## src/rtl/trivium_stream_ctrl.sv

```systemverilog
// Sequencer for a bit-serial Trivium core: latches key/IV, loads and warms up the core,
// then packs keystream bits LSB-first into bytes and XORs them onto a plaintext byte stream.
module trivium_stream_ctrl #(
  parameter int WARMUP_CYCLES = 1152,
  parameter int LEN_W         = 16
) (
  input  logic             clk_i,
  input  logic             rst_i,
  input  logic             start_i,
  input  logic             abort_i,
  input  logic [79:0]      key_i,
  input  logic [79:0]      iv_i,
  input  logic [LEN_W-1:0] msg_len_i,
  input  logic             pt_valid_i,
  output logic             pt_ready_o,
  input  logic [7:0]       pt_data_i,
  output logic             ct_valid_o,
  input  logic             ct_ready_i,
  output logic [7:0]       ct_data_o,
  output logic             busy_o,
  output logic             done_o,
  output logic             core_load_o,
  output logic [79:0]      core_key_o,
  output logic [79:0]      core_iv_o,
  output logic             core_step_o,
  output logic             core_init_o,
  input  logic             core_ks_i
);

  localparam int WCNT_W = (WARMUP_CYCLES > 1) ? $clog2(WARMUP_CYCLES) : 1;

  typedef enum logic [2:0] {IDLE, LOAD, WARMUP, GATHER, HOLD, FLUSH} state_e;

  state_e             state_q, state_d;
  logic [79:0]        key_q, key_d;
  logic [79:0]        iv_q, iv_d;
  logic [LEN_W-1:0]   bytes_left_q, bytes_left_d;
  logic [WCNT_W-1:0]  warm_cnt_q, warm_cnt_d;
  logic [2:0]         bit_cnt_q, bit_cnt_d;
  logic [7:0]         ks_byte_q, ks_byte_d;
  logic               ks_full_q, ks_full_d;
  logic               ct_valid_q, ct_valid_d;
  logic [7:0]         ct_data_q, ct_data_d;
  logic               done_q, done_d;
  logic               pt_hs, ct_hs;

  // A new plaintext byte may enter when the held ciphertext slot is free or leaving this cycle.
  assign pt_ready_o = (state_q == HOLD) && ks_full_q && (!ct_valid_q || ct_ready_i);
  assign pt_hs      = pt_ready_o && pt_valid_i;
  assign ct_hs      = ct_valid_q && ct_ready_i;

  assign ct_valid_o  = ct_valid_q;
  assign ct_data_o   = ct_data_q;
  assign done_o      = done_q;
  assign busy_o      = (state_q != IDLE);
  assign core_load_o = (state_q == LOAD);
  assign core_step_o = (state_q == WARMUP) || (state_q == GATHER);
  assign core_init_o = (state_q == WARMUP);
  assign core_key_o  = key_q;
  assign core_iv_o   = iv_q;

  always_comb begin
    state_d      = state_q;
    key_d        = key_q;
    iv_d         = iv_q;
    bytes_left_d = bytes_left_q;
    warm_cnt_d   = warm_cnt_q;
    bit_cnt_d    = bit_cnt_q;
    ks_byte_d    = ks_byte_q;
    ks_full_d    = ks_full_q;
    ct_valid_d   = ct_valid_q;
    ct_data_d    = ct_data_q;
    done_d       = 1'b0;

    if (ct_hs) ct_valid_d = 1'b0;

    case (state_q)
      IDLE: begin
        if (start_i) begin
          if (msg_len_i == '0) begin
            done_d = 1'b1;
          end else begin
            key_d        = key_i;
            iv_d         = iv_i;
            bytes_left_d = msg_len_i;
            state_d      = LOAD;
          end
        end
      end
      LOAD: begin
        warm_cnt_d = '0;
        state_d    = WARMUP;
      end
      WARMUP: begin
        warm_cnt_d = warm_cnt_q + WCNT_W'(1);
        if (warm_cnt_q == WCNT_W'(WARMUP_CYCLES - 1)) begin
          bit_cnt_d = '0;
          state_d   = GATHER;
        end
      end
      GATHER: begin
        ks_byte_d[bit_cnt_q] = core_ks_i;
        bit_cnt_d            = bit_cnt_q + 3'd1;
        if (bit_cnt_q == 3'd7) begin
          ks_full_d = 1'b1;
          state_d   = HOLD;
        end
      end
      HOLD: begin
        if (pt_hs) begin
          ct_data_d    = pt_data_i ^ ks_byte_q;
          ct_valid_d   = 1'b1;
          ks_full_d    = 1'b0;
          bytes_left_d = bytes_left_q - LEN_W'(1);
          state_d      = (bytes_left_q == LEN_W'(1)) ? FLUSH : GATHER;
        end
      end
      FLUSH: begin
        if (ct_hs) begin
          done_d  = 1'b1;
          state_d = IDLE;
        end
      end
      default: state_d = IDLE;
    endcase

    // Abort wins over everything, including a start seen in the same cycle.
    if (abort_i) begin
      state_d      = IDLE;
      key_d        = '0;
      iv_d         = '0;
      bytes_left_d = '0;
      warm_cnt_d   = '0;
      bit_cnt_d    = '0;
      ks_full_d    = 1'b0;
      ct_valid_d   = 1'b0;
      done_d       = 1'b0;
    end
  end

  always_ff @(posedge clk_i or posedge rst_i) begin
    if (rst_i) begin
      state_q      <= IDLE;
      key_q        <= '0;
      iv_q         <= '0;
      bytes_left_q <= '0;
      warm_cnt_q   <= '0;
      bit_cnt_q    <= '0;
      ks_byte_q    <= '0;
      ks_full_q    <= 1'b0;
      ct_valid_q   <= 1'b0;
      ct_data_q    <= '0;
      done_q       <= 1'b0;
    end else begin
      state_q      <= state_d;
      key_q        <= key_d;
      iv_q         <= iv_d;
      bytes_left_q <= bytes_left_d;
      warm_cnt_q   <= warm_cnt_d;
      bit_cnt_q    <= bit_cnt_d;
      ks_byte_q    <= ks_byte_d;
      ks_full_q    <= ks_full_d;
      ct_valid_q   <= ct_valid_d;
      ct_data_q    <= ct_data_d;
      done_q       <= done_d;
    end
  end

endmodule

```

## config.mk

```make
export PLATFORM = asap7
export DESIGN_NAME = trivium_stream_ctrl
export DESIGN_NICKNAME = d
export VERILOG_FILES = /design/src/rtl/trivium_stream_ctrl.sv
export SDC_FILE = /design/constraint.sdc
export NUM_CORES = 1
export LEC_CHECK = 0
export BUFFER_PORTS_ARGS = -buffer_cell BUFx2_ASAP7_75t_R
export CORE_MARGIN = 1.2
export CORE_UTILIZATION = 25
export CORNER = WC
export DETAILED_ROUTE_END_ITERATION = 7
export GPL_ROUTABILITY_DRIVEN = 0
export MAX_ROUTING_LAYER = M5
export PLACE_DENSITY = 0.49
export SLEW_MARGIN = 5
export SYNTH_ARGS = -nofsm -noshare
export SYNTH_HDL_FRONTEND = slang
export SYNTH_SLANG_ARGS = --single-unit
export TNS_END_PERCENT = 10
```

## constraint.sdc

```tcl
# times in ps, capacitances in fF
create_clock -name clk_i -period 1510 [get_ports clk_i]
set_input_delay 151 -clock clk_i [delete_from_list [all_inputs] [get_ports clk_i]]
set_output_delay 151 -clock clk_i [all_outputs]
set_load 2 [all_outputs]
```

; After elaboration in Yosys (flattened, before gate mapping)
; Index checks and enable logic that the tools add are counted.
[totals]
reg_bits = 212
latch_bits = 0
ram_bits = 0
mem_bits_ro = 0
inputBits = 191
out_inout_bits = 175
n_memories = 0
[op_classes]
n_addsub = 3
multipliers = 0
n_div = 0
magnitude_cmp = 2
n_eq_ne = 15
shifts = 0
n_mux = 43
bitwise = 1
reduce_logical = 23
[op_table]
columns = op, count
row1 = 80-bit two-way mux, 8
row2 = 16-bit two-way mux, 4
row3 = 16-bit case mux with 2 select lines, 1
row4 = 3-bit two-way mux, 10
row5 = 11-bit case mux with 2 select lines, 1
row6 = 3-bit case mux with 6 select lines, 1
row7 = 16-bit by 1-bit == test with 1-bit output (second input constant), 1
row8 = 16-bit zero test, 1
row9 = 16-bit by 1-bit subtractor with 16-bit output (second input constant), 1
row10 = 3-bit nonzero test, 5
row11 = 1-bit two-way mux, 12
row12 = 3-bit != test (second input constant), 4
row13 = 11-bit by 1-bit adder with 11-bit output (second input constant), 1
row14 = 11-bit == test (second input constant), 1
row15 = 11-bit two-way mux, 1
row16 = 3-bit == test (second input constant), 3
row17 = 8-bit bitwise mux, 1
row18 = 8-bit bitwise XOR, 1
row19 = 3-bit by 2-bit == test with 1-bit output (second input constant), 2
row20 = 3-bit by 2-bit != test with 1-bit output (second input constant), 2
row21 = 3-bit case mux with 2 select lines, 1
row22 = 3-bit AND reduction, 2
row23 = 6-bit AND reduction, 1
row24 = 1-bit logical AND, 5
row25 = other kinds (13), 17

; Longest topological paths before layout
; Gate-level depths: netlist of run 1.
[depth]
depth_word = 7
ltp_mapped = 8

; Least setup slack after synthesis of run 1
; OpenSTA, ideal clock, no wires.
[synth_timing]
path_kind = input to register
startpoint = input port msg_len_i[3]
endpoint = register bytes_left_q[0]
arrival_time_ps = 494.2
required_time_ps = 1474.4
setup_slack_ps = 980.2
stages = 7
cell_sequence = OR4x1 OR5x1 BUFx3 OA21x2 BUFx3 NAND2x2 AO221x2
[synth_via]
elab_chain_len = 3
[synth_rtl]
columns = item, line
row1 = "start, declared", 13  ; input logic [LEN_W-1:0] msg_len_i,
row2 = 16-bit zero test, 80  ; if (msg_len_i == '0) begin
row3 = 3-bit != test (no source line), -
row4 = 4-bit AND reduction (no source line), -
row5 = "end signal, assigned", 158  ; bytes_left_q <= bytes_left_d;
row6 = "end, declared", 37  ; logic [LEN_W-1:0] bytes_left_q, bytes_left_d;
; Every way passes these cells.
; A chain may end at the register's enable or synchronous reset.

; Worst setup path after layout of run 1
[layout_timing]
startpoint = register state_q[1]
endpoint = register key_q[19] (netlist: core_key_o[19])
[layout_via]
elab_chain_len = 3
[layout_rtl]
columns = item, line
row1 = "start, declared", 34  ; state_e state_q, state_d;
row2 = "start signal, assigned", 155  ; state_q <= state_d;
row3 = 3-bit zero test, 77  ; case (state_q)
row4 = 2-bit nonzero test (no source line), -
row5 = 3-bit AND reduction (no source line), -
row6 = "end signal, assigned", 156  ; key_q <= key_d;
row7 = "end, declared", 35  ; logic [79:0] key_q, key_d;
; Every way passes these cells.

==> results.toml, run 1 <==
[timing]
fin_crit_ps = 692
grt_setup_unrepaired = "false"
slew_headroom_pct = 20.5
fmax_ghz = 1.45
setup_tns_ps = 0
finalSetupViolCount = 0
fin_skew_ps = 12.4
fin_crit_sh_pct = 45.8
whs_ps = 62.5
slew_viol_final = 0
setup_ws_ps = 818
tightest_slew_ps = 254
hold_violations = 0

[worst_setup_path]
cp_max_fo = 62
endpoint_kind = "flip-flop"
arrival_ps = 777
worst_setup_path_start_kind = "flip-flop"
path_class = "flip-flop to flip-flop"
worstPathRequired_ps = 1595

[clock_tree]
cts-htree-levels = 1
cts_buffers = 15
cts_resized = 0
clk_latency_ps = 123
post-cts-setup-buffer-count = 0
cts_hold_buf = 0
cts_sinks = 212
cts_tree = "done"
clockBufferDepth = 3
cts_root_buffer = "BUFx8"
clk_pin_slew_ps = 21

[power]
p_sw_share_pct = 36.3
power_frac_comb_pct = 39.4
powerDensity_nw_per_um2 = 2270
internal_power_mw = 0.276
p_seq_share_pct = 35.6
pwr-share-clk_pct = 25.1
leakagePower_nw = 1880
peakVddDrop_uv = 575
switching_power_mw = 0.159

[route]
first_iter_violations = 301
wire_per_inst_um = 2.49
drt_wl_total_mm = 4.36
drtPass1Iterations = 4
viasPerCell = 6.79
vias = 11900
remaining_drc_errors = 0
ant_nets = 0

[synth]
synthTopCellsByArea = "DFFASRHQNx1, AND3x1, AO21x2"
syn-cell-area_um2 = 152
yosysSeqAreaShare_pct = 53.0
synth_top_area_cell = "DFFASRHQNx1"
synth-seq-cells = 212
async_flop_share_pct = 100
ys.flop_type = "DFFASRHQNx1"
synth.most_common_cell = "DFFASRHQNx1"
yosys_warnings = 1
synth_commonest_cells = "DFFASRHQNx1, AND3x1, INVx1"
syn-instance-count = 1031
ys_types = 37
yosysTopAreaCellShare_pct = 53.0
avgSynthCellArea_um2 = 0.147

[die]
die-area_um2 = 731
io_pins = 366
initial_core_util_pct = 25.4
coreArea_um2 = 597
die_w_um = 27.0
dieHeight_um = 27.0
std_cell_rows = 90

[place]
portBuffers = 365
hpwlAfterDp_mm = 3.10
pre_cts_slack_ps = 756

[layout]
drive_above_1_share_pct = 37.0
synthToLayoutAreaGrowth_pct = 26.8
fin_nets = 1753
antenna_cells = 0

[global_routing]
overflow = 0
track_usage_pct = 8.92
grt_max_degree = 76
grt_pass1_wl_mm = 6.44
grt_pass1_vias = 10800

[run_status]
outcome = "complete, no violations"

[run]
max_cap_viol_count = 0

[hold_path]
min_path_type = "primary input to flip-flop"
cell families (layout without fill, tap and decap cells):
family | count (synthesis) | after routing | share of synthesized area [%]
flops | 212 | 212 | 53.0
buf+inv | 255 | 584 | 10.1
xor+xnor | 13 | 13 | 1.37
compound gates | 260 | 260 | 18.2
simple gates | 290 | 290 | 17.3
other cells | 1 | 212 | 0.0288
metrics by stage:
stage	cell area [µm²]	total power, mW	util, %	instances
floorplan	161	0.290	-	1242
global route	192	0.455	32.2	1751
global placement	187	0.330	31.3	1725
CTS	192	0.441	32.2	1751
detailed placement	187	0.330	31.3	1725
finish	192	0.437	32.2	1751
worst max-delay path, stage by stage (launching register included):
cell and delay, ps:
DFFASRHQNx1 140, AND2x2 70, AND3x1 53, OA22x2 114, BUFx3 147, AND3x1 65
AO21x2 27
cells in the final DEF, fill, tap and decap left out, types with 4 or more instances in the layout:
cell type and instances:
AND4x1 13, OR3x1 16, OAI21x1 13, OR5x1 4, AO21x1 78, XNOR2x2 9
TIEHIx1 212, XOR2x2 4, AND3x1 185, BUFx5 6, NOR2x1 8, DFFASRHQNx1 212
BUFx16f 12, AOI21x1 15, AO21x2 100, OA211x2 14, OR4x1 9, BUFx2 369
AOI22x1 6, NAND2x1 11, AND2x2 34, OAI22x1 17, OR2x2 4, BUFx8 5
OA21x2 8, INVx1 181
state kept, by name (all words and copies together) (netlist names):
register,count
state_q,3
ct_data_o,8
done_o,1
bit_cnt_q,3
bytes_left_q,16
core_key_o,80
ct_valid_o,1
ks_full_q,1
warm_cnt_q,11
core_iv_o,80
ks_byte_q,8
routing by layer:
layer,track usage (%),part of all wire (%),vias up,wire length (µm)
M7,-,0,-,0
M3,12.9,45,735,1950
M4,2.18,9.1,231,395
M6,-,0,0,0
M2,16.4,40,6656,1750
M5,2.29,6.0,0,262
M1,-,-,4271,-
cell type report:
| cell class | instances | area, µm² |
|---|---|---|
| Fill cell | 2948 | 405 |
| Sequential cell | 212 | 80.4 |
| Multi-Input combinational cell | 563 | 56.0 |
| Timing Repair Buffer | 375 | 27.6 |
| Tie cell | 212 | 9.27 |
| Inverter | 183 | 8.09 |
| Clock buffer | 22 | 5.48 |
| Tap cell | 180 | 5.25 |
| Clock inverter | 4 | 0.408 |
power by group through the flow:
stage          sequential [mW]  clock (mW)  combinational [mW]
3_5_place_dp             0.157           0               0.173
6_report                 0.155       0.109               0.172
4_1_cts                  0.155       0.112               0.173
3_3_place_gp             0.157           0               0.173
5_1_grt                  0.157       0.116               0.181
2_1_floorplan            0.153           0               0.137
worst paths after layout:
| path | end | cells past startpoint | slack, ps | startpoint |
|---|---|---|---|---|
| worst min-delay path | bytes_left_q[13] | 3 | 62 | msg_len_i[13] |
| max in group asynchronous | state_q[0] | 4 | 1065 | rst_i |
| worst min register to register | bytes_left_q[15] | 1 | 86 | bytes_left_q[15] |
| worst max-delay path | core_key_o[19] | 6 | 818 | state_q[1] |
| worst max register to register | core_key_o[19] | 6 | 818 | state_q[1] |
| min in group asynchronous | core_iv_o[50] | 2 | 74 | rst_i |
No activity file was read; power rests on OpenSTA's default activity.
==> run 2, diff against run 1 <==
==> constraint.sdc (replaced) <==
# times in ps, capacitances in fF
create_clock -name clk_i -period 690 [get_ports clk_i]
set_input_delay 69 -clock clk_i [delete_from_list [all_inputs] [get_ports clk_i]]
set_output_delay 69 -clock clk_i [all_outputs]
set_load 2 [all_outputs]
==> run 2 against run 1 <==
Power rose by 120%; die area did not move; largest cell class unchanged; cell area grew 7.5%; highest routed layer unchanged; hold slack lost 56 ps; critical endpoint is now bytes_left_q[0]; register-to-register slack worse by 670 ps; final cell count rose by 11%; sequential power rose by 120%; clock skew shrank 1.5 ps.
==> results.toml, run 2 (synthesis gave the netlist of run 1 again) <==
[route]
viasPerCell = 6.48
first_iter_violations = 245
drtPass1Iterations = 4
drt_wl_total_mm = 4.44
vias = 12600
ant_nets = 0
remaining_drc_errors = 0
wire_per_inst_um = 2.29

[power]
internal_power_mw = 0.625
power_frac_comb_pct = 40.8
pwr-share-clk_pct = 25.0
switching_power_mw = 0.354
p_sw_share_pct = 36.1
total_power_mw = 0.981
p_seq_share_pct = 34.3
peakVddDrop_uv = 1490
leakagePower_nw = 2080
powerDensity_nw_per_um2 = 4740

[die]
initial_core_util_pct = 25.4
std_cell_rows = 90
io_pins = 366
coreArea_um2 = 597
dieHeight_um = 27.0
die-area_um2 = 731
die_w_um = 27.0

[timing]
whs_ps = 6.49
hold_violations = 0
tightest_slew_ps = 273
fin_skew_ps = 10.9
setup_ws_ps = 152
grt_setup_unrepaired = "false"
fin_crit_sh_pct = 78.0
finalSetupViolCount = 0
slew_viol_final = 0
setup_tns_ps = 0
slew_headroom_pct = 14.6
fmax_ghz = 1.86
fin_crit_ps = 538

[worst_setup_path]
rr_startpoint = "state_q[2]"
path_class = "flip-flop to flip-flop"
worst_setup_path_start_kind = "flip-flop"
cp_max_fo = 18
endpoint_kind = "flip-flop"
ff2ff_setup_slack_ps = 152
reg2regPathDepth = 5
worstPathRequired_ps = 803
r2r_end = "bytes_left_q[0]"
arrival_ps = 652

[layout]
finalInstanceArea_um2 = 207
layout_commonest_cell = "BUFx2"
synthToLayoutAreaGrowth_pct = 36.4
stdcell_count = 1941
antenna_cells = 0
drive_above_1_share_pct = 43.8
fin_nets = 1943
final_util_pct = 34.7
most-common-layout-cells = "BUFx2, DFFASRHQNx1, TIEHIx1"

[hold_path]
min_path_type = "primary input to flip-flop"
min_to = "bytes_left_q[13]"
holdCritStartpoint = "msg_len_i[13]"
hold_path_depth = 4

[clock_tree]
clk_pin_slew_ps = 22
cts_sinks = 212
clk_latency_ps = 120
cts_root_buffer = "BUFx8"
cts-htree-levels = 1
cts_buffers = 15
cts_tree = "done"
clockBufferDepth = 3
post-cts-setup-buffer-count = 0

[place]
place_area_um2 = 188
hpwlAfterDp_mm = 3.19
pre_cts_slack_ps = 117
portBuffers = 365
dp_cells = 1739

[global_routing]
grt_pass1_wl_mm = 6.65
grt_pass1_vias = 11500
track_usage_pct = 9.20
grt_max_degree = 102
overflow = 0

[run_status]
outcome = "complete, no violations"

[run]
max_cap_viol_count = 0
-- run 2: layer usage --
layer	vias to the layer above	track usage (%)	wire length, µm
M7	-	-	0
M1	4652	-	-
M5	0	2.27	218
M3	803	13.5	2020
M6	0	-	0
M4	222	2.23	428
M2	6902	16.7	1770
-- run 2: layout make-up --
| type | instances | area [µm²] |
|---|---|---|
| timing repair buffer | 565 | 41.9 |
| fill | 2857 | 390 |
| tap | 180 | 5.25 |
| tie | 212 | 9.27 |
| multi-input combinational | 563 | 56.0 |
| sequential | 212 | 80.4 |
| clock inverter | 4 | 0.423 |
| clock buffer | 22 | 5.67 |
| inverter | 183 | 8.12 |
-- run 2: worst max-delay path, cell delays in order, from the launching register on --
cell	delay [ps]
DFFASRHQNx1	138
BUFx2	63
OR4x1	66
AOI22x1	112
NAND2x2	78
AO221x2	69
-- run 2: how the worst max path moves through the flow --
stage                        startpoint  slack, ps               to
after floorplan                   rst_i        122     bit_cnt_q[0]
after global placement    msg_len_i[15]        128   core_key_o[68]
after detailed placement  msg_len_i[15]        117    core_iv_o[11]
after CTS                    state_q[2]        153  bytes_left_q[9]
after global routing         state_q[2]        132  bytes_left_q[9]
final                        state_q[2]        152  bytes_left_q[0]
-- run 2: repair_timing --
item | 4_1_cts | 5_1_grt
endpoints found under the hold margin | 237 | 2
gates resized for setup | 0 | 0
hold buffers | 174 | 2
-- run 2: power groups by stage --
stage          combinational (mW)  sequential [mW]  clock (mW)
4_1_cts                     0.403            0.336       0.252
5_1_grt                     0.422            0.339       0.260
3_3_place_gp                0.387            0.340           0
3_5_place_dp                0.387            0.340           0
2_1_floorplan               0.298            0.334           0
6_report                    0.400            0.336       0.245
==> run 3, diff against run 2 <==
--- a/config.mk
+++ b/config.mk
@@ -12,7 +12,7 @@
 export DETAILED_ROUTE_END_ITERATION = 7
 export GPL_ROUTABILITY_DRIVEN = 0
 export MAX_ROUTING_LAYER = M5
-export PLACE_DENSITY = 0.49
+export PLACE_DENSITY = 0.51
 export SLEW_MARGIN = 5
 export SYNTH_ARGS = -nofsm -noshare
 export SYNTH_HDL_FRONTEND = slang
==> constraint.sdc (replaced) <==
# times in ps, capacitances in fF
create_clock -name clk_i -period 450 [get_ports clk_i]
set_input_delay 45 -clock clk_i [delete_from_list [all_inputs] [get_ports clk_i]]
set_output_delay 45 -clock clk_i [all_outputs]
set_load 2 [all_outputs]
==> run 3 against run 2 <==
The run now ends with setup timing unresolved; sequential cell count did not move; sequential power rose by 50%; cell area rose by 11%; critical path depth rose by 2; power rose by 63%; largest cell class unchanged; largest power group unchanged; highest routed layer unchanged.
==> results.toml, run 3 (synthesis gave the netlist of run 1 again) <==
[timing]
fin_skew_ps = 14.3
setup_ws_ps = -8.25
tightest_slew_ps = 269
slew_viol_final = 0
fmax_ghz = 2.18
hold_violations = 0
finalSetupViolCount = 8
grt_setup_unrepaired = "true"
fin_crit_ps = 458
slew_headroom_pct = 15.8
fin_crit_sh_pct = 102
setup_tns_ps = -23.8

[layout]
finalInstanceArea_um2 = 229
multi_input_area_um2 = 56.2
layout_commonest_cell = "BUFx2"
drive_above_1_share_pct = 51.0
fin_nets = 2191
fillers = 2802
antenna_cells = 0
regArea_um2 = 80.4
synthToLayoutAreaGrowth_pct = 51.0
most-common-layout-cells = "BUFx2, DFFASRHQNx1, TIEHIx1"

[clock_tree]
clockBufferDepth = 3
clk_latency_ps = 122
cts_root_buffer = "BUFx8"
clk_pin_slew_ps = 23
cts_sinks = 212
cts_buffers = 15
cts_tree = "done"
cts-htree-levels = 1

[power]
leakagePower_nw = 2440
total_power_mw = 1.60
powerDensity_nw_per_um2 = 6970
peakVddDrop_uv = 2280

[run_status]
violations = "setup timing"
outcome = "complete, but fails checks"

[worst_setup_path]
endpoint_kind = "flip-flop"
worstPathRequired_ps = 541
cp_max_fo = 18
worst_setup_path_start_kind = "flip-flop"
path_class = "flip-flop to flip-flop"
arrival_ps = 549

[die]
std_cell_rows = 90
initial_core_util_pct = 25.4
die-area_um2 = 731
die_w_um = 27.0
coreArea_um2 = 597
io_pins = 366
dieHeight_um = 27.0

[route]
drt_wl_total_mm = 4.69
viasPerCell = 6.27
ant_nets = 0
wire_per_inst_um = 2.14
remaining_drc_errors = 0
drtPass1Iterations = 4
vias = 13700
first_iter_violations = 322

[global_routing]
grt_pass1_vias = 12600
grt_max_degree = 74
grt_pass1_wl_mm = 6.94
overflow = 0
track_usage_pct = 9.53

[place]
hpwlAfterDp_mm = 3.35
place_area_um2 = 194
portBuffers = 365

[hold_path]
min_path_type = "primary input to flip-flop"

[run]
max_cap_viol_count = 0
run 3: worst paths after layout:
check / cells after the start / slack (ps) / from / to
min in group asynchronous: 4 / 12 / rst_i / core_iv_o[74]
max: 7 / -8 / state_q[1] / state_q[0]
min reg2reg: 1 / 90 / bytes_left_q[12] / bytes_left_q[12]
min: 4 / 6 / iv_i[2] / core_iv_o[2]
max in group asynchronous: 5 / 273 / rst_i / core_key_o[5]
max reg2reg: 7 / -8 / state_q[1] / state_q[0]
run 3: final cells by class:
type / count / share of cell area (%)
flip-flops and latches: 212 / 35.1
repair buffers: 813 / 28.0
multi-input cells: 563 / 24.5
tie cells: 212 / 4.05
inverters: 183 / 3.57
clock buffers: 21 / 2.36
well taps: 180 / 2.29
clock inverters: 4 / 0.184
run 3: routing by layer:
layer	global-route usage (%)	part of all wire [%]	vias to the layer above	wire, µm
M7	-	0	-	0
M1	-	-	5146	-
M4	1.87	8.8	218	414
M5	2.01	4.5	0	212
M6	-	0	0	0
M3	14.4	47	843	2200
M2	17.5	40	7514	1860
run 3: timing repair:
item,in CTS,in global routing
resized for setup,9,45
endpoints found under the hold margin,254,19
gates cloned,0,5
hold buffers,324,19
setup buffers,4,10
pin swaps,1,22
setup endpoints to repair,36,174
run 3: through the flow:
step	utilization (%)	cells	setup slack (ps)	hold WS, ps
after global routing	38.4	2188	-22.4	0.305
after global placement	32.5	1801	-31.5	85.9
after detailed placement	32.5	1801	-37.0	86.3
after CTS	37.5	2154	-7.78	0.000347
after floorplan	-	1242	-6.73	51.4
final	38.4	2188	-8.25	6.30
run 3: critical path, cell delays in order (launching register included):
cell         delay [ps]
DFFASRHQNx1         100
BUFx3                42
NAND3x1              36
OR3x1                38
OA21x2               75
BUFx3                50
AND3x1               44
AO221x1              42
run 3: power breakdown:
group          leakage (nW)  switching (mW)  internal (mW)
combinational          1870           0.361          0.366
clock                   122           0.163          0.200
sequential              442          0.0420          0.463
total                  2440           0.566           1.03
